The PDK used here is IHP SG13G2 with a modified .lib file: the timing, capacitance and power values were changed, while the .lef, .gds and wire RC files are unchanged. All results below are for the modified .lib, and differ from what the original PDK gives.

### src/rtl/ahb_arbiter_rr.sv
// AHB bus arbiter for NO_OF_MASTERS masters. It supports fixed-priority or round-robin arbitration and is burst-, lock- and SPLIT-aware.
// Optional feature macro AHB_ARB_SPLIT_EN builds SPLIT masking. Without it, SPLIT is handled exactly like RETRY.
module ahb_arbiter_rr #(
  parameter  int NO_OF_MASTERS  = 4,
  parameter  int DEFAULT_MASTER = 0,
  parameter  int ARB_MODE       = 1,
  localparam int MW             = $clog2(NO_OF_MASTERS)
) (
  input  logic                     HCLK,
  input  logic                     HRESET,
  input  logic [NO_OF_MASTERS-1:0] HBUSREQ,
  input  logic [NO_OF_MASTERS-1:0] HLOCK,
  input  logic [NO_OF_MASTERS-1:0] HSPLIT,
  input  logic [1:0]               HTRANS,
  input  logic [2:0]               HBURST,
  input  logic                     HREADY,
  input  logic [1:0]               HRESP,
  output logic [NO_OF_MASTERS-1:0] HGRANT,
  output logic [MW-1:0]            HMASTER,
  output logic                     HMASTLOCK
);

  localparam int            N          = NO_OF_MASTERS;
  localparam logic [MW-1:0] DEF_IDX    = MW'(DEFAULT_MASTER);
  localparam logic [N-1:0]  DEF_ONEHOT = N'(1) << DEFAULT_MASTER;

  typedef enum logic [1:0] {
    TR_IDLE   = 2'b00,
    TR_BUSY   = 2'b01,
    TR_NONSEQ = 2'b10,
    TR_SEQ    = 2'b11
  } htrans_e;

  typedef enum logic [2:0] {
    BU_SINGLE = 3'b000,
    BU_INCR   = 3'b001,
    BU_WRAP4  = 3'b010,
    BU_INCR4  = 3'b011,
    BU_WRAP8  = 3'b100,
    BU_INCR8  = 3'b101,
    BU_WRAP16 = 3'b110,
    BU_INCR16 = 3'b111
  } hburst_e;

  typedef enum logic [1:0] {
    RS_OKAY  = 2'b00,
    RS_ERROR = 2'b01,
    RS_RETRY = 2'b10,
    RS_SPLIT = 2'b11
  } hresp_e;

  typedef enum logic [1:0] {
    ST_PARK,
    ST_OWNED,
    ST_LOCKED
  } state_e;

  state_e        state_q, state_d;
  logic [MW-1:0] grant_idx_q, grant_idx_d;
  logic [N-1:0]  hgrant_q, hgrant_d;
  logic [MW-1:0] hmaster_q, hmaster_d;
  logic          hmastlock_q, hmastlock_d;
  logic [3:0]    beat_cnt_q, beat_cnt_d;
  logic [MW-1:0] last_q, last_d;
  logic [N-1:0]  split_mask_d;

  logic          arb_point;
  logic          resp_abort;
  logic          lock_hold;
  logic [N-1:0]  eligible;
  logic [MW-1:0] winner;

  // Remaining beats after the NONSEQ beat of a fixed-length burst.
  function automatic logic [3:0] burst_beats(input logic [2:0] burst);
    logic [3:0] beats;
    case (burst)
      BU_WRAP4,  BU_INCR4:  beats = 4'd3;
      BU_WRAP8,  BU_INCR8:  beats = 4'd7;
      BU_WRAP16, BU_INCR16: beats = 4'd15;
      default:              beats = 4'd0;
    endcase
    return beats;
  endfunction

  function automatic logic [MW-1:0] fixed_pick(input logic [N-1:0] elig);
    logic [MW-1:0] pick;
    pick = DEF_IDX;
    for (int i = N - 1; i >= 0; i--) begin
      if (elig[MW'(i)]) pick = MW'(i);
    end
    return pick;
  endfunction

  // Scan downwards from last+N to last+1, so the index closest after last wins.
  function automatic logic [MW-1:0] rr_pick(input logic [N-1:0] elig, input logic [MW-1:0] last);
    logic [MW-1:0] pick;
    logic [MW-1:0] idx;
    pick = DEF_IDX;
    for (int k = N; k >= 1; k--) begin
      idx = MW'((int'(last) + k) % N);
      if (elig[idx]) pick = idx;
    end
    return pick;
  endfunction

`ifdef AHB_ARB_SPLIT_EN
  logic [N-1:0] split_mask_q;

  always_comb begin
    split_mask_d = split_mask_q;
    if (HREADY && (HRESP == RS_SPLIT) && (hmaster_q != DEF_IDX)) begin
      split_mask_d[hmaster_q] = 1'b1;
    end
    // A resume arriving in the same cycle as the SPLIT wins.
    split_mask_d = split_mask_d & ~HSPLIT;
  end

  always_ff @(posedge HCLK) begin
    if (HRESET) split_mask_q <= '0;
    else        split_mask_q <= split_mask_d;
  end
`else
  logic unused_hsplit;
  assign unused_hsplit = ^HSPLIT;
  assign split_mask_d  = '0;
`endif

  always_comb begin
    arb_point  = HREADY && ((HTRANS == TR_IDLE) ||
                            ((HTRANS == TR_NONSEQ) && ((HBURST == BU_SINGLE) || (HBURST == BU_INCR))) ||
                            ((HTRANS == TR_SEQ) && (beat_cnt_q == 4'd1)));
    resp_abort = HREADY && ((HRESP == RS_RETRY) || (HRESP == RS_SPLIT));
    lock_hold  = (state_q != ST_PARK) && HLOCK[grant_idx_q];
    eligible   = HBUSREQ & ~split_mask_d;
    winner     = (ARB_MODE == 0) ? fixed_pick(eligible) : rr_pick(eligible, last_q);
  end

  // NOTE: every variable driven here is given a default first, so no path can infer a latch.
  always_comb begin
    state_d     = state_q;
    grant_idx_d = grant_idx_q;
    hmaster_d   = hmaster_q;
    hmastlock_d = hmastlock_q;
    beat_cnt_d  = beat_cnt_q;
    last_d      = last_q;

    if (HREADY) begin
      case (HTRANS)
        TR_NONSEQ: beat_cnt_d = burst_beats(HBURST);
        TR_SEQ:    if (beat_cnt_q != 4'd0) beat_cnt_d = beat_cnt_q - 4'd1;
        TR_IDLE:   beat_cnt_d = 4'd0;
        default:   beat_cnt_d = beat_cnt_q;
      endcase
      if (resp_abort) beat_cnt_d = 4'd0;

      hmaster_d   = grant_idx_q;
      hmastlock_d = HLOCK[grant_idx_q];

      if (arb_point || resp_abort) begin
        if (lock_hold) begin
          state_d = ST_LOCKED;
        end else if (eligible == '0) begin
          state_d     = ST_PARK;
          grant_idx_d = DEF_IDX;
        end else begin
          state_d     = ST_OWNED;
          grant_idx_d = winner;
          last_d      = winner;
        end
      end
    end

    hgrant_d              = '0;
    hgrant_d[grant_idx_d] = 1'b1;
  end

  // NOTE: sequential state uses non-blocking assignments so every flop samples pre-edge values.
  always_ff @(posedge HCLK) begin
    if (HRESET) begin
      state_q     <= ST_PARK;
      grant_idx_q <= DEF_IDX;
      hgrant_q    <= DEF_ONEHOT;
      hmaster_q   <= DEF_IDX;
      hmastlock_q <= 1'b0;
      beat_cnt_q  <= 4'd0;
      last_q      <= DEF_IDX;
    end else begin
      state_q     <= state_d;
      grant_idx_q <= grant_idx_d;
      hgrant_q    <= hgrant_d;
      hmaster_q   <= hmaster_d;
      hmastlock_q <= hmastlock_d;
      beat_cnt_q  <= beat_cnt_d;
      last_q      <= last_d;
    end
  end

  always_comb begin
    HGRANT    = hgrant_q;
    HMASTER   = hmaster_q;
    HMASTLOCK = hmastlock_q;
  end

endmodule

### config.mk
export PLATFORM = ihp-sg13g2
export DESIGN_NAME = ahb_arbiter_rr
export DESIGN_NICKNAME = d
export VERILOG_FILES = /design/src/rtl/ahb_arbiter_rr.sv
export SDC_FILE = /design/constraint.sdc
export NUM_CORES = 1
export LEC_CHECK = 0
export ABC_CLOCK_PERIOD_IN_PS = 2800
export BUFFER_PORTS_ARGS = -buffer_cell sg13g2_buf_2
export CAP_MARGIN = 10
export CORE_AREA = 18 18 81 84
export CTS_CLUSTER_DIAMETER = 120
export DETAILED_ROUTE_END_ITERATION = 12
export DIE_AREA = 0 0 99 102
export LIB_FILES = /design/modified/sg13g2_stdcell_typ_1p20V_25C.lib
export PLACE_DENSITY = 0.8
export SLEW_MARGIN = 25
export SYNTH_ARGS = -nofsm -noshare
export SYNTH_HDL_FRONTEND = slang
export SYNTH_SLANG_ARGS = --single-unit
### constraint.sdc
create_clock -name HCLK -period 2.8 [get_ports HCLK]
set_clock_uncertainty 0.05 [all_clocks]
set_input_delay 0.28 -clock HCLK [delete_from_list [all_inputs] [get_ports HCLK]]
set_output_delay 0.28 -clock HCLK [all_outputs]
set_load 0.01 [all_outputs]
### ihp-sg13g2_excerpts/config.mk
# Excerpt of ihp-sg13g2/config.mk
# A value set with ?= is a default, which the design's own settings replace.
export DONT_USE_CELLS += \
sg13g2_lgcp_1 \
sg13g2_sighold \
sg13g2_slgcp_1 \
sg13g2_dfrbp_2
export MIN_ROUTING_LAYER    ?= Metal2
export MAX_ROUTING_LAYER    ?= Metal5
### ihp-sg13g2_excerpts/tech.lef
# Excerpt of ihp-sg13g2/lef/sg13g2_tech.lef
LAYER Metal2
  TYPE ROUTING ;
  DIRECTION VERTICAL ;
  PITCH 0.48 ;
  WIDTH 0.20 ;
END Metal2
LAYER Metal3
  TYPE ROUTING ;
  DIRECTION HORIZONTAL ;
  PITCH 0.42 ;
  WIDTH 0.20 ;
END Metal3
LAYER Metal4
  TYPE ROUTING ;
  DIRECTION VERTICAL ;
  PITCH 0.48 ;
  WIDTH 0.20 ;
END Metal4
LAYER Metal5
  TYPE ROUTING ;
  DIRECTION HORIZONTAL ;
  PITCH 0.42 ;
  WIDTH 0.20 ;
END Metal5
# Excerpt of ihp-sg13g2/lef/sg13g2_stdcell.lef
SITE CoreSite
  CLASS CORE ;
  SIZE 0.48 BY 3.78 ;
END CoreSite
### ihp-sg13g2_excerpts/setRC.tcl
# Excerpt of ihp-sg13g2/setRC.tcl
# Resistance in kohm and capacitance in pF, per um of wire. Final timing uses extracted values instead.
set_layer_rc -layer Metal2 -resistance 2.53519E-03 -capacitance 1.69121E-04
set_layer_rc -layer Metal3 -resistance 1.54329E-03 -capacitance 1.82832E-04
set_layer_rc -layer Metal4 -resistance 6.31424E-04 -capacitance 1.66454E-04
set_layer_rc -layer Metal5 -resistance 6.84051E-04 -capacitance 8.57431E-05
set_wire_rc -signal -resistance 2.07259E-03 -capacitance 1.73072E-04
set_wire_rc -clock -resistance 2.48603E-03 -capacitance 1.44812E-04
### ihp-sg13g2_excerpts/modified/cells.lib
/* modified .lib: these are not the original PDK's values */
/* An excerpt, not the whole library; the values are the modified ones that the flow read. It holds,
   for a selection of cell families, the type with the most total area after synthesis of run 1.
   Some cells of the worst setup path after layout of run 1 are included. Some of that path's arcs
   have their delay table, with only the index points near the path's slews and loads. Where several
   tables fit an arc's edges, the slowest sets its delay; tables that set no delay on this path are
   left out. The other tables are samples, cut to their first index points. Everything else is left
   out. */
/* /design/modified/sg13g2_stdcell_typ_1p20V_25C.lib (modified) */
library (sg13g2_stdcell_typ_1p20V_25C) {
  delay_model : table_lookup;
  capacitive_load_unit (1,pf);
  leakage_power_unit : "1pW";
  time_unit : "1ns";
  voltage_unit : "1V";
  input_threshold_pct_fall : 50;
  input_threshold_pct_rise : 50;
  nom_voltage : 1.2;
  output_threshold_pct_fall : 50;
  output_threshold_pct_rise : 50;
  slew_lower_threshold_pct_fall : 20;
  slew_lower_threshold_pct_rise : 20;
  slew_upper_threshold_pct_fall : 80;
  slew_upper_threshold_pct_rise : 80;
  power_lut_template (POWER_7x7ds1) {
    variable_1 : input_transition_time;
    variable_2 : total_output_net_capacitance;
  }
  lu_table_template (TIMING_DELAY_7x7ds1) {
    variable_1 : input_net_transition;
    variable_2 : total_output_net_capacitance;
  }
  power_lut_template (passive_POWER_7x1ds1) {
    variable_1 : input_transition_time;
  }
  cell (sg13g2_a21oi_1) {
    area : 9.072;
    cell_leakage_power : 226.664;
    pin (Y) {
      direction : "output";
      function : "!((A1*A2)+B1)";
      timing () {
        related_pin : "A1";
        timing_sense : negative_unate;
        timing_type : combinational;
        cell_rise (TIMING_DELAY_7x7ds1) {
          index_1 ("0.0186, 0.0966");
          index_2 ("0.001, 0.0234");
          values ( \
            "0.0347135, 0.13224", \
            "0.0537594, 0.15626" \
          );
        }
      }
      internal_power () {
        related_pin : "B1";
        rise_power (POWER_7x7ds1) {
          index_1 ("0.0186, 0.0966");
          index_2 ("0.001, 0.0234, 0.039");
          values ( \
            "0.00286621, 0.00343808, 0.00338533", \
            "0.00279024, 0.00312001, 0.0031814" \
          );
        }
      }
    }
    pin (A1) {
      direction : "input";
      capacitance : 0.00304406;
    }
    pin (A2) {
      direction : "input";
      capacitance : 0.00307998;
    }
    pin (B1) {
      direction : "input";
      capacitance : 0.00290707;
    }
  }
  cell (sg13g2_and3_1) {
    area : 12.7008;
    cell_leakage_power : 205.327;
    pin (X) {
      direction : "output";
      function : "(A*B*C)";
      timing () {
        related_pin : "A";
        timing_sense : positive_unate;
        timing_type : combinational;
        cell_rise (TIMING_DELAY_7x7ds1) {
          index_1 ("0.0186, 0.0966, 0.174");
          index_2 ("0.001, 0.0234");
          values ( \
            "0.0791124, 0.145647", \
            "0.107096, 0.17408", \
            "0.127467, 0.195802" \
          );
        }
      }
    }
    pin (A) {
      direction : "input";
      capacitance : 0.00304286;
    }
    pin (B) {
      direction : "input";
      capacitance : 0.00301729;
    }
    pin (C) {
      direction : "input";
      capacitance : 0.00302698;
    }
  }
  cell (sg13g2_buf_1) {
    area : 7.2576;
    pin (X) {
      direction : "output";
      function : "A";
      timing () {
        related_pin : "A";
        timing_sense : positive_unate;
        timing_type : combinational;
        cell_fall (TIMING_DELAY_7x7ds1) {
          index_1 ("0.0186, 0.0966, 0.174");
          index_2 ("0.0234, 0.039");
          values ( \
            "0.101418, 0.134208", \
            "0.133608, 0.16646", \
            "0.153656, 0.186611" \
          );
        }
      }
    }
    pin (A) {
      direction : "input";
      capacitance : 0.00264817;
    }
  }
  cell (sg13g2_buf_8) {
    area : 23.5872;
    cell_leakage_power : 1336.89;
    pin (X) {
      direction : "output";
      function : "A";
    }
    pin (A) {
      direction : "input";
      capacitance : 0.010022;
    }
  }
  cell (sg13g2_dfrbpq_1) {
    area : 48.9888;
    cell_leakage_power : 643.25;
    pin (Q) {
      direction : "output";
      function : "IQ";
      timing () {
        related_pin : "CLK";
        timing_sense : non_unate;
        timing_type : rising_edge;
        cell_rise (TIMING_DELAY_7x7ds1) {
          index_1 ("0.0186, 0.0966, 0.174");
          index_2 ("0.039, 0.0648");
          values ( \
            "0.166869, 0.212147", \
            "0.190974, 0.236027", \
            "0.207063, 0.252108" \
          );
        }
      }
    }
    pin (CLK) {
      direction : "input";
      capacitance : 0.00324053;
      internal_power () {
        rise_power (passive_POWER_7x1ds1) {
          index_1 ("0.0186, 0.0966");
          values ( \
            "0.0104945, 0.0101275" \
          );
        }
      }
    }
    pin (D) {
      direction : "input";
      capacitance : 0.00166096;
    }
    pin (RESET_B) {
      direction : "input";
      capacitance : 0.00595139;
    }
    ff (IQ,IQN) {
      clear : "RESET_B'";
      clocked_on : "CLK";
      next_state : "D";
    }
  }
  cell (sg13g2_inv_1) {
    area : 5.4432;
    cell_leakage_power : 122.226;
    pin (Y) {
      direction : "output";
      function : "!(A)";
      timing () {
        related_pin : "A";
        timing_sense : negative_unate;
        timing_type : combinational;
        cell_rise (TIMING_DELAY_7x7ds1) {
          index_1 ("0.0186, 0.0966");
          index_2 ("0.001, 0.0234, 0.039");
          values ( \
            "0.0123388, 0.0509381, 0.0768822", \
            "0.0239, 0.0764274, 0.103405" \
          );
        }
      }
    }
    pin (A) {
      direction : "input";
      capacitance : 0.00246601;
    }
  }
  cell (sg13g2_mux4_1) {
    area : 38.1024;
    cell_leakage_power : 818.356;
    pin (X) {
      direction : "output";
      function : "(A0*(!S0*!S1))+(A1*(S0*!S1))+(A2*(!S0*S1))+(A3*(S0*S1))";
      timing () {
        related_pin : "S0";
        timing_sense : negative_unate;
        timing_type : combinational;
        when : "(A2 * !A3 * S1)";
        cell_fall (TIMING_DELAY_7x7ds1) {
          index_1 ("0.0966, 0.174");
          index_2 ("0.001, 0.0234");
          values ( \
            "0.236772, 0.318383", \
            "0.262282, 0.343804" \
          );
        }
      }
    }
    pin (A0) {
      direction : "input";
      capacitance : 0.00281022;
    }
    pin (A1) {
      direction : "input";
      capacitance : 0.00278734;
    }
    pin (A2) {
      direction : "input";
      capacitance : 0.00280886;
    }
    pin (A3) {
      direction : "input";
      capacitance : 0.00287124;
    }
    pin (S0) {
      direction : "input";
      capacitance : 0.00833127;
    }
    pin (S1) {
      direction : "input";
      capacitance : 0.00506823;
    }
  }
  cell (sg13g2_nand2_1) {
    area : 7.2576;
    cell_leakage_power : 141.367;
    pin (Y) {
      direction : "output";
      function : "!(A*B)";
      timing () {
        related_pin : "A";
        timing_sense : negative_unate;
        timing_type : combinational;
        cell_rise (TIMING_DELAY_7x7ds1) {
          index_1 ("0.0186, 0.0966, 0.174");
          index_2 ("0.001, 0.0234, 0.039");
          values ( \
            "0.0159026, 0.0608022, 0.0910672", \
            "0.0305939, 0.0906591, 0.122004", \
            "0.0379255, 0.114316, 0.149404" \
          );
        }
      }
      internal_power () {
        related_pin : "B";
        rise_power (POWER_7x7ds1) {
          index_1 ("0.0186, 0.0966, 0.174");
          index_2 ("0.001, 0.0234, 0.039");
          values ( \
            "0.00209078, 0.00224892, 0.00222247", \
            "0.00192727, 0.00210301, 0.00210858", \
            "0.00205197, 0.00203692, 0.00207669" \
          );
        }
      }
    }
    pin (A) {
      direction : "input";
      capacitance : 0.00328996;
    }
    pin (B) {
      direction : "input";
      capacitance : 0.00339506;
    }
  }
  cell (sg13g2_nor2b_2) {
    area : 12.7008;
    pin (Y) {
      direction : "output";
      function : "!(A+!B_N)";
      timing () {
        related_pin : "B_N";
        timing_sense : positive_unate;
        timing_type : combinational;
        cell_fall (TIMING_DELAY_7x7ds1) {
          index_1 ("0.0186, 0.0966");
          index_2 ("0.001, 0.0468, 0.078");
          values ( \
            "0.0532377, 0.0986305, 0.126089", \
            "0.0811984, 0.127389, 0.154899" \
          );
        }
      }
    }
    pin (A) {
      direction : "input";
      capacitance : 0.00714628;
    }
    pin (B_N) {
      direction : "input";
      capacitance : 0.00337739;
    }
  }
  cell (sg13g2_nor3_1) {
    area : 9.072;
    cell_leakage_power : 160.692;
    pin (Y) {
      direction : "output";
      function : "!(A+B+C)";
    }
    pin (A) {
      direction : "input";
      capacitance : 0.00379383;
    }
    pin (B) {
      direction : "input";
      capacitance : 0.00380805;
    }
    pin (C) {
      direction : "input";
      capacitance : 0.00365244;
    }
  }
  cell (sg13g2_o21ai_1) {
    area : 9.072;
    cell_leakage_power : 122.841;
    pin (Y) {
      direction : "output";
      function : "!((A1+A2)*B1)";
      timing () {
        related_pin : "A1";
        timing_sense : negative_unate;
        timing_type : combinational;
        cell_rise (TIMING_DELAY_7x7ds1) {
          index_1 ("0.0186, 0.0966, 0.174");
          index_2 ("0.001, 0.0234, 0.039");
          values ( \
            "0.0574837, 0.192319, 0.284646", \
            "0.0819995, 0.220188, 0.312758", \
            "0.0979402, 0.244038, 0.336947" \
          );
        }
      }
    }
    pin (A1) {
      direction : "input";
      capacitance : 0.00350641;
    }
    pin (A2) {
      direction : "input";
      capacitance : 0.00347422;
    }
    pin (B1) {
      direction : "input";
      capacitance : 0.00333802;
    }
  }
  cell (sg13g2_or3_1) {
    area : 12.7008;
    cell_leakage_power : 179.227;
    pin (X) {
      direction : "output";
      function : "(A+B+C)";
      timing () {
        related_pin : "C";
        timing_sense : positive_unate;
        timing_type : combinational;
        cell_fall (TIMING_DELAY_7x7ds1) {
          index_1 ("0.0186, 0.0966");
          index_2 ("0.001, 0.0234, 0.039");
          values ( \
            "0.0754688, 0.125531, 0.151265", \
            "0.0946743, 0.145173, 0.170703" \
          );
        }
      }
    }
    pin (A) {
      direction : "input";
      capacitance : 0.00282771;
    }
    pin (B) {
      direction : "input";
      capacitance : 0.00275512;
    }
    pin (C) {
      direction : "input";
      capacitance : 0.00261936;
    }
  }
  cell (sg13g2_tiehi) {
    area : 7.2576;
    cell_leakage_power : 91.7444;
    pin (L_HI) {
      direction : "output";
      function : "1";
    }
  }
  cell (sg13g2_xnor2_1) {
    area : 14.5152;
    cell_leakage_power : 294.098;
    pin (Y) {
      direction : "output";
      function : "!(A^B)";
      timing () {
        related_pin : "A";
        timing_sense : non_unate;
        timing_type : combinational;
        cell_rise (TIMING_DELAY_7x7ds1) {
          index_1 ("0.0186, 0.0966");
          index_2 ("0.001, 0.0234");
          values ( \
            "0.0359014, 0.123034", \
            "0.0540789, 0.144265" \
          );
        }
      }
    }
    pin (A) {
      direction : "input";
      capacitance : 0.00483474;
    }
    pin (B) {
      direction : "input";
      capacitance : 0.00437595;
    }
  }
}
(results with the modified .lib)
# Cells and area after synthesis of run 1, for the excerpt's cell types
# synth_cells_by_type
cell,n,area_um2
dfrbpq_1,17,832.8
a21oi_1,18,163.3
nand2_1,16,116.1
or3_1,7,88.9
o21ai_1,7,63.5
nor3_1,5,45.4
mux4_1,1,38.1
inv_1,6,32.7
xnor2_1,2,29.0
buf_8,1,23.6
buf_1,2,14.5
and3_1,1,12.7
nor2b_2,1,12.7
tiehi,1,7.3
types not in the excerpt (13),35,368.2
total,120,1848.8

# Worst setup path after layout of run 1, arc by arc
# With extracted wires. A load is pins plus wire; the timer also models wire resistance, so a delay can differ from the table's value at that load.
# layout_launch
path_kind,reg-to-reg
launch_clock_arrival_ns,0.1792
# layout_path_arcs
cell,pins,edge_in_out,wire_delay_in_ns,in_slew_ns,fanout,load_cap_pF,cell_delay_ns,t_out_ns
dfrbpq_1,CLK -> Q,rise -> rise,0.0000,0.0634,7,0.0425,0.1864,0.3656
mux4_1,S0 -> X,rise -> fall,0.0006,0.1116,2,0.0100,0.2743,0.6404
nor2b_2,B_N -> Y,fall -> fall,0.0002,0.0592,2,0.0130,0.0798,0.7204
or3_1,C -> X,fall -> fall,0.0001,0.0288,2,0.0100,0.0981,0.8186
buf_1,A -> X,fall -> fall,0.0001,0.0363,8,0.0362,0.1354,0.9541
nor3_1,A -> Y,fall -> rise,0.0003,0.1102,1,0.0042,0.1018,1.0562
or3_1,B -> X,rise -> rise,0.0000,0.0796,1,0.0026,0.0652,1.1214
# layout_capture
t_arrival_ns,1.1214
t_required_ns,2.8498
slack_ns,1.7284

(results with the modified .lib)
==> flow_summary_export.csv, run 1 <==
group,metric,value,unit
outcome,status,"completed",
place,routabilityCongestion,0.493,
synthesis,syn_avg_cell_area,15.4,um^2
sta,grt_setup_unrepaired,"false",
power_and_ir_drop,leakage_power,0.190,uW
setup_path,r2r-end,"HGRANT[0]",
sta,max_fanout_violation_count,0,
routing,wl,3.19,mm
floorplan,chipHeight,102,um
sta,final_report_max_slew_violation_count,0,
power_and_ir_drop,power.share.sequential,0.622,
power_and_ir_drop,vdd.ir_drop.worst,0.00218,V
global_routing,grt-ovfl-total,0,
global_routing,grt_pass1_vias,924,
power_and_ir_drop,power.combinational.fraction,0.146,
sta,post-route-worst-setup-slack,1.73,ns
routing,wl_metal2,1.90,mm
clock_network,clock_latency_on_the_worst_skew_pair,0.18,ns
cells_and_area,drive_gt1_frac,0.199,
sta,min_period_over_period,0.383,
floorplan,num_io_pins,29,
global_routing,grt_start_max_net_pins,9,
setup_path,setup.worst_path.start_class,"flip-flop",
setup_path,r2r_cells,6,
routing,route.detailed.drc,0,
floorplan,area_of_the_core,4010,um^2
cells_and_area,fillers,239,
setup_path,critPathMaxFanout,8,
floorplan,placementRows,17,
floorplan,die_width,99,um
global_routing,antenna_found_initial,0,
run,max_cap_violations,0,
cells_and_area,finish.utilization,0.554,
setup_path,worstReg2RegStart,"grant_idx_q[0]",
clock_network,clk_transition_reported_paths,0.06,ns
synthesis,ys_seq_elements,17,
place,dp_hpwl,2.54,mm
cells_and_area,area_growth_syn_to_layout,20.1,%
routing,detail-route-antenna-nets,0,
floorplan,nWellTaps,0,
power_and_ir_drop,finalPower,540,uW
power_and_ir_drop,p_int,429,uW
synthesis,synth_cell_type_count,27,
sta,timing.final.hold_violations,0,
sta,achievable-frequency,0.933,GHz
sta,worst_pin_slew,0.305,ns
clock_network,cts_post_setup_buffers_inserted,0,
routing,routedWlPerCell,19.2,um
clock_network,ctsRootBufferMaster,"buf_2",
cells_and_area,antennaDiodeCount,0,
routing,detailroute.via_count,896,
floorplan,initial_standard_cell_utilization_of_the_core,0.461,
routing,route.metal3.wl,1.26,mm
power_and_ir_drop,power.share.switching,0.204,
synthesis,synth_area,1850,um^2
clock_network,cts_max_path_buffers,2,
clock_network,cts-resized-gates,0,
cells_and_area,num-nets-final,187,
sta,min_period,1.07,ns
routing,drt_first_pass_iters,4,
sta,slew_headroom,0.878,
min_path,hold_class,"reg2reg",
sta,final-setup-viol-count,0,
global_routing,groute.usage.overall,0.0467,
synthesis,fraction_of_the_yosys_area_taken_by_sequential_cells,0.450,
setup_path,critPathKind,"reg2reg",
global_routing,first_pass_grt_wire_length,5.29,mm
floorplan,design.die.area,10100,um^2
min_path,worst_case_hold_path_end_point,"state_q[0]",
clock_network,cts_sinks,17,
min_path,holdPathStages,2,
setup_path,worst_ep_arrival_time,1.12,ns
clock_network,tritoncts.num_buffers,5,
setup_path,crit_required,2.85,ns
place,post-place-ws,1.62,ns
routing,route.metal4.wl,32,um
clock_network,cts_hold_repair.buffers,0,
routing,detail_route.iter0.violations,43,
routing,routed_via_density,5.40,
synthesis,yosys_warnings,1,
sta,setup_total_negative_slack,0,ns
power_and_ir_drop,ratio_of_total_power_to_cell_area,243,nW/um^2
clock_network,cts_tree,"built",
min_path,worstHoldStart,"state_q[0]",
power_and_ir_drop,clock_power_share,0.232,
setup_path,endpoint_kind,"flip-flop",
clock_network,cts.htree.levels,2,
setup_path,r2r_slack,1.73,ns
place,port_buffers,22,
synthesis,synth_cells,120,
power_and_ir_drop,power_switching,110,uW
synthesis,synth_top_flop_cell,"dfrbpq_1",
-- Yosys cell counts, types with 2 or more instances --
cell type,n,area (um^2)
a21oi_1,18,163
dfrbpq_1,17,833
nand2_1,16,116
nand2b_1,9,81.6
o21ai_1,7,63.5
or3_1,7,88.9
inv_1,6,32.7
nor3_1,5,45.4
nand3_1,4,36.3
nor2_1,4,29.0
nor2b_1,4,36.3
a22oi_1,3,32.5
nand3b_1,3,38.1
buf_1,2,14.5
mux2_1,2,36.3
xnor2_1,2,29.0
-- metal layers --
metal,global-route usage,part of all wire
Metal2,0.123,0.59
Metal3,0.0691,0.39
Metal4,0,0.010
Metal5,0,0
-- cells by family (layout without fill, tap and decap cells) --
| family | Yosys count | in the layout | synth area share |
|---|---|---|---|
| xor+xnor | 2 | 2 | 0.0157 |
| compound gates | 31 | 31 | 0.163 |
| mux | 3 | 3 | 0.0402 |
| other cells | 1 | 17 | 0.00393 |
| simple gates | 57 | 57 | 0.289 |
| flops | 17 | 17 | 0.450 |
| buf+inv | 9 | 39 | 0.0383 |
-- worst max-delay path by stage --
stage                         from        end
floorplan                 HLOCK[3]  HGRANT[2]
global placement         HTRANS[1]  HGRANT[0]
detailed placement       HTRANS[1]  HGRANT[0]
CTS                 grant_idx_q[0]  HGRANT[2]
global route        grant_idx_q[0]  HGRANT[0]
finish              grant_idx_q[0]  HGRANT[0]
-- metrics by stage --
stage	hold slack, ns	std cells	cell area (um^2)
after global routing	0.132	166	2220
final	0.150	166	2220
after floorplan	0.130	136	1970
after CTS	0.148	166	2220
after global placement	0.136	158	2150
after detailed placement	0.140	158	2150
-- critical path, stage by stage (launching register included) --
cell	delay (ns)
dfrbpq_1	0.19
mux4_1	0.27
nor2b_2	0.08
or3_1	0.10
buf_1	0.14
nor3_1	0.10
or3_1	0.07
-- registers in the layout, summed over array words and instances (netlist names) --
signal / cells
last_q: 2
grant_idx_q: 2
state_q: 2
HMASTLOCK: 1
beat_cnt_q: 4
HMASTER: 2
HGRANT: 4
-- layout make-up --
| cell class | instances | area, um^2 | area share |
|---|---|---|---|
| Clock buffer | 8 | 72.6 | 0.0327 |
| Inverter | 6 | 32.7 | 0.0147 |
| Multi-Input combinational cell | 93 | 938 | 0.422 |
| Sequential cell | 17 | 833 | 0.375 |
| Tie cell | 17 | 123 | 0.0556 |
| Timing Repair Buffer | 25 | 221 | 0.0997 |
-- cells in the final DEF (no fill, tap or decap), types with 5 or more instances in the layout --
cell	synthesis	routed
a21oi_1	18	18
inv_1	6	6
dfrbpq_1	17	17
or3_1	7	7
nand2_1	16	16
o21ai_1	7	7
nor3_1	5	5
tiehi	1	17
nand2b_1	9	9
buf_2	0	30
-- power groups by stage --
stage          registers [uW]  clock network, uW  logic, uW
6_report                  336                125       78.9
5_1_grt                   336                142       87.2
4_1_cts                   335                129       78.7
3_5_place_dp              341                  0       78.4
3_3_place_gp              340                  0       76.1
2_1_floorplan             340                  0       54.5
No activity file was read; power rests on OpenSTA's default activity.
==> run 2: changes to the inputs <==
- ABC_CLOCK_PERIOD_IN_PS: 2800 -> 1000
- clock period: 2.8 -> 1 ns (I/O delays scaled with it)
(results with the modified .lib)
==> flow_summary_export.csv, run 2 (synthesized netlist as in run 1, its figures left out) <==
group,metric,value,unit
clock_network,cts_sinks,17,
cells_and_area,area_growth_syn_to_layout,22.3,%
cells_and_area,fillers,234,
sta,max_fanout_violation_count,0,
sta,slew_headroom,0.895,
power_and_ir_drop,ratio_of_total_power_to_cell_area,676,nW/um^2
run,max_cap_violations,0,
clock_network,cts_tree,"built",
power_and_ir_drop,clock_power_share,0.234,
sta,achievable-frequency,1.11,GHz
setup_path,r2r_cells,5,
cells_and_area,antennaDiodeCount,0,
routing,routed_via_density,5.46,
place,port_buffers,22,
global_routing,grt-ovfl-total,0,
setup_path,setup.worst_path.start_class,"flip-flop",
cells_and_area,layoutNonFillerInstCount,170,
setup_path,critPathKind,"reg2reg",
setup_path,critPathMaxFanout,8,
place,dp_hpwl,2.63,mm
routing,detail-route-antenna-nets,0,
sta,min_period,0.898,ns
global_routing,grt_start_max_net_pins,9,
min_path,holdPathStages,3,
clock_network,ctsRootBufferMaster,"buf_2",
floorplan,placementRows,17,
setup_path,r2r-end,"HGRANT[2]",
global_routing,grt_pass1_vias,896,
sta,timing.final.hold_violations,0,
routing,wl,3.34,mm
cells_and_area,drive_gt1_frac,0.200,
outcome,status,"completed",
place,routabilityCongestion,0.490,
sta,grt_setup_unrepaired,"false",
setup_path,r2r_slack,0.10,ns
floorplan,nWellTaps,0,
clock_network,cts-resized-gates,0,
clock_network,clk_transition_reported_paths,0.07,ns
routing,detail_route.iter0.violations,49,
sta,setup_total_negative_slack,0,ns
min_path,hold_class,"in2reg",
floorplan,num_io_pins,29,
sta,final_report_max_slew_violation_count,0,
place,detailed_place.area,2160,um^2
power_and_ir_drop,leakage_power,0.186,uW
routing,routedWlPerCell,19.7,um
floorplan,die_width,99,um
clock_network,cts_max_path_buffers,2,
routing,detailroute.via_count,929,
power_and_ir_drop,p_int,1210,uW
sta,min_period_over_period,0.898,
global_routing,groute.usage.overall,0.0493,
power_and_ir_drop,power_switching,321,uW
place,placed_cells_incl_taps,160,
power_and_ir_drop,power.share.switching,0.210,
routing,drt_first_pass_iters,4,
setup_path,crit_required,1.05,ns
cells_and_area,finish.utilization,0.564,
floorplan,design.die.area,10100,um^2
setup_path,endpoint_kind,"flip-flop",
setup_path,critPathCapture,"HGRANT[2]",
power_and_ir_drop,vdd.ir_drop.worst,0.00341,V
clock_network,tritoncts.num_buffers,5,
cells_and_area,num-nets-final,191,
floorplan,area_of_the_core,4010,um^2
global_routing,antenna_found_initial,0,
setup_path,worstReg2RegStart,"grant_idx_q[0]",
power_and_ir_drop,power.combinational.fraction,0.153,
routing,route.detailed.drc,0,
floorplan,chipHeight,102,um
sta,worst_pin_slew,0.262,ns
setup_path,worstSetupStartpoint,"grant_idx_q[0]",
clock_network,cts.htree.levels,2,
power_and_ir_drop,finalPower,1530,uW
cells_and_area,layout.cells.most_common_list,"buf_2 (31), a21oi_1 (18), dfrbpq_1 (17), tiehi (17), nand2_1 (16)",
cells_and_area,mostFrequentLayoutCell,"buf_2",
global_routing,first_pass_grt_wire_length,5.49,mm
clock_network,clock_latency_on_the_worst_skew_pair,0.19,ns
sta,final-setup-viol-count,0,
cells_and_area,final_design_area_no_fill,2260,um^2
setup_path,worst_ep_arrival_time,0.95,ns
floorplan,initial_standard_cell_utilization_of_the_core,0.461,
power_and_ir_drop,power.share.sequential,0.613,
-- run 2: power groups by stage --
stage	clock network, uW	logic (uW)	registers [uW]
5_1_grt	399	258	938
6_report	357	234	936
3_5_place_dp	0	226	951
2_1_floorplan	0	153	952
3_3_place_gp	0	219	949
4_1_cts	368	230	936
-- run 2: worst min path at each step --
stage | startpoint | end
global placement | state_q[0] | state_q[0]
global route | HREADY | HMASTER[1]
detailed placement | state_q[0] | state_q[0]
CTS | HREADY | HMASTER[1]
floorplan | HRESET | HGRANT[3]
finish | HREADY | HMASTER[1]
-- run 2: per-stage QoR --
stage	hold WS [ns]	setup WS, ns
floorplan	0.0851	0.0960
global placement	0.136	0.107
detailed placement	0.145	0.0325
CTS	0.0262	0.0118
global route	0.0242	0.0415
finish	0.0316	0.102
-- run 2: area by class of cell --
type,instances,area [um^2],area share
timing repair buffer,29,261,0.116
multi-input combinational,93,938,0.415
inverter,6,32.7,0.0144
tie,17,123,0.0546
sequential,17,833,0.368
clock buffer,8,72.6,0.0321
-- run 2: per-layer routing --
| layer | up-vias | GRT usage | routed length [um] | part of all wire |
|---|---|---|---|---|
| Metal1 | 514 | - | - | - |
| Metal4 | 6 | 0 | 73 | 0.022 |
| Metal3 | 23 | 0.0687 | 1290 | 0.39 |
| Metal2 | 386 | 0.135 | 1970 | 0.59 |
| Metal5 | - | 0 | 13 | 0.0039 |
-- run 2: repair_timing --
action / CTS / global route
endpoints found under the hold margin: 1 / 0
setup buffers: 0 / 1
hold buffers: 1 / 0
setup endpoints to repair: 0 / 4
-- run 2: worst max-delay path, stage by stage (launching register included) --
cell and delay, ns:
dfrbpq_1 0.14, mux4_1 0.24, nor2b_2 0.08, or3_1 0.15, or3_1 0.12, a21oi_2 0.04
==> run 3: changes to the inputs <==
- ABC_CLOCK_PERIOD_IN_PS: 1000 -> default
- CORE_AREA: 18 18 81 84 -> 20 20 83 86
- CTS_BUF_LIST: default -> sg13g2_buf_16
- DIE_AREA: 0 0 99 102 -> 0 0 103 106
(results with the modified .lib)
==> flow_summary_export.csv, run 3 (synthesized netlist as in run 1, its figures left out) <==
group,metric,value,unit
clock_network,tritoncts.num_buffers,5,
floorplan,design.die.area,10900,um^2
clock_network,cts-resized-gates,0,
setup_path,worst_ep_arrival_time,0.92,ns
sta,grt_setup_unrepaired,"false",
clock_network,cts.htree.levels,2,
cells_and_area,layout.cells.most_common_list,"buf_2 (22), a21oi_1 (18), dfrbpq_1 (17), tiehi (17), nand2_1 (16)",
floorplan,initial_standard_cell_utilization_of_the_core,0.490,
routing,detail-route-antenna-nets,0,
routing,detail_route.iter0.violations,63,
min_path,hold_class,"in2reg",
floorplan,chipHeight,106,um
power_and_ir_drop,vdd.ir_drop.worst,0.00925,V
routing,wl,3.53,mm
setup_path,r2r_slack,0.08,ns
setup_path,cp_delay_by_family_top,"simple AND/OR/NAND/NOR gates",
sta,min_period_over_period,0.919,
clock_network,clk_transition_reported_paths,0.02,ns
routing,routed_via_density,5.78,
cells_and_area,multi_input_area,938,um^2
sta,post-route-worst-setup-slack,0.0806,ns
cells_and_area,antennaDiodeCount,0,
sta,slew_headroom,0.908,
place,post-place-ws,0.0769,ns
floorplan,nWellTaps,0,
sta,timing.final.hold_violations,0,
setup_path,crit_path_max_incr_delay,0.24,ns
power_and_ir_drop,ratio_of_total_power_to_cell_area,942,nW/um^2
cells_and_area,mostFrequentLayoutCell,"buf_2",
floorplan,die_width,103,um
setup_path,setup.worst_path.start_class,"flip-flop",
routing,detailroute.via_count,977,
setup_path,worst_path_most_repeated_cell,"or3_1",
sta,max_fanout_violation_count,0,
routing,drt_first_pass_iters,4,
cells_and_area,num-nets-final,190,
sta,setup_total_negative_slack,0,ns
sta,worst_pin_slew,0.230,ns
place,port_buffers,22,
clock_network,cts_sinks,17,
outcome,status,"completed",
sta,achievable-frequency,1.09,GHz
floorplan,area_of_the_core,3770,um^2
routing,route.detailed.drc,0,
sta,hold_slack,0.0801,ns
run,max_cap_violations,0,
clock_network,cts_max_path_buffers,2,
global_routing,groute.usage.overall,0.0488,
setup_path,critPathKind,"reg2reg",
global_routing,grt_pass1_vias,925,
cells_and_area,drive_gt1_frac,0.183,
setup_path,cp_slowest_cell,"mux4_1",
clock_network,cts_hold_repair.buffers,0,
sta,final-setup-viol-count,0,
cells_and_area,area_growth_syn_to_layout,31.4,%
place,dp_hpwl,2.79,mm
global_routing,grt-ovfl-total,0,
cells_and_area,layout.area.seq,833,um^2
clock_network,ctsRootBufferMaster,"buf_16",
routing,routedWlPerCell,20.9,um
clock_network,cts_post_setup_buffers_inserted,0,
global_routing,antenna_found_initial,0,
clock_network,clock_latency_on_the_worst_skew_pair,0.13,ns
floorplan,num_io_pins,29,
clock_network,cts_tree,"built",
power_and_ir_drop,leakage_power,0.160,uW
setup_path,path_buf_inv,1,
global_routing,first_pass_grt_wire_length,5.66,mm
sta,final_report_max_slew_violation_count,0,
sta,min_period,0.919,ns
setup_path,crit_path_cell_trace,"mux4_1 -> nor2b_2 -> or3_1 -> buf_8 -> or3_1 -> a21oi_2",
setup_path,endpoint_kind,"flip-flop",
global_routing,grt_start_max_net_pins,9,
floorplan,placementRows,16,
cells_and_area,fillers,199,
setup_path,critPathMaxFanout,8,
place,routabilityCongestion,0.545,
setup_path,crit_required,1.00,ns
## run 3: changes by cell type in the layout (fill, tap and decap cells not counted)
cell / delta
buf_2: -9
buf_8: +1
buf_16: +5
inv_1: +3
dlygate4sd3_1: -1
## run 3: layout make-up
class | count | area share
multi-input combinational | 93 | 0.386
clock inverter | 3 | 0.00672
clock buffer | 5 | 0.0934
inverter | 6 | 0.0134
timing repair buffer | 28 | 0.107
sequential | 17 | 0.343
tie | 17 | 0.0508
## run 3: stage by stage
step,power (uW),instances,util,instance area (um^2)
after floorplan,1100,136,-,1970
after global placement,1180,161,0.579,2190
after detailed placement,1190,161,0.579,2190
after CTS,2300,169,0.644,2430
after global routing,2360,169,0.644,2430
final,2290,169,0.644,2430
## run 3: final timing paths
kind	from	end	depth (start not counted)
worst min-delay path	HRESET	HMASTER[0]	2
worst min register to register	state_q[0]	state_q[0]	2
worst max-delay path	grant_idx_q[0]	HGRANT[2]	6
worst max register to register	grant_idx_q[0]	HGRANT[2]	6
## run 3: power breakdown
| part | switching (uW) | internal (uW) |
|---|---|---|
| registers | 19.5 | 925 |
| clock network | 271 | 833 |
| logic | 122 | 118 |
## run 3: worst reg2reg max path: cells and delay by family (launching register included)
family / cells / stage delay (ns)
compound gates: 1 / 0.04
buf+inv: 1 / 0.08
flops: 1 / 0.13
mux: 1 / 0.24
simple gates: 3 / 0.30
## run 3: layer usage
| layer | vias up | routed length, um | global-route usage |
|---|---|---|---|
| Metal1 | 512 | - | - |
| Metal2 | 426 | 1930 | 0.139 |
| Metal3 | 39 | 1450 | 0.0675 |
| Metal4 | 0 | 150 | 0 |
| Metal5 | - | 0 | 0 |
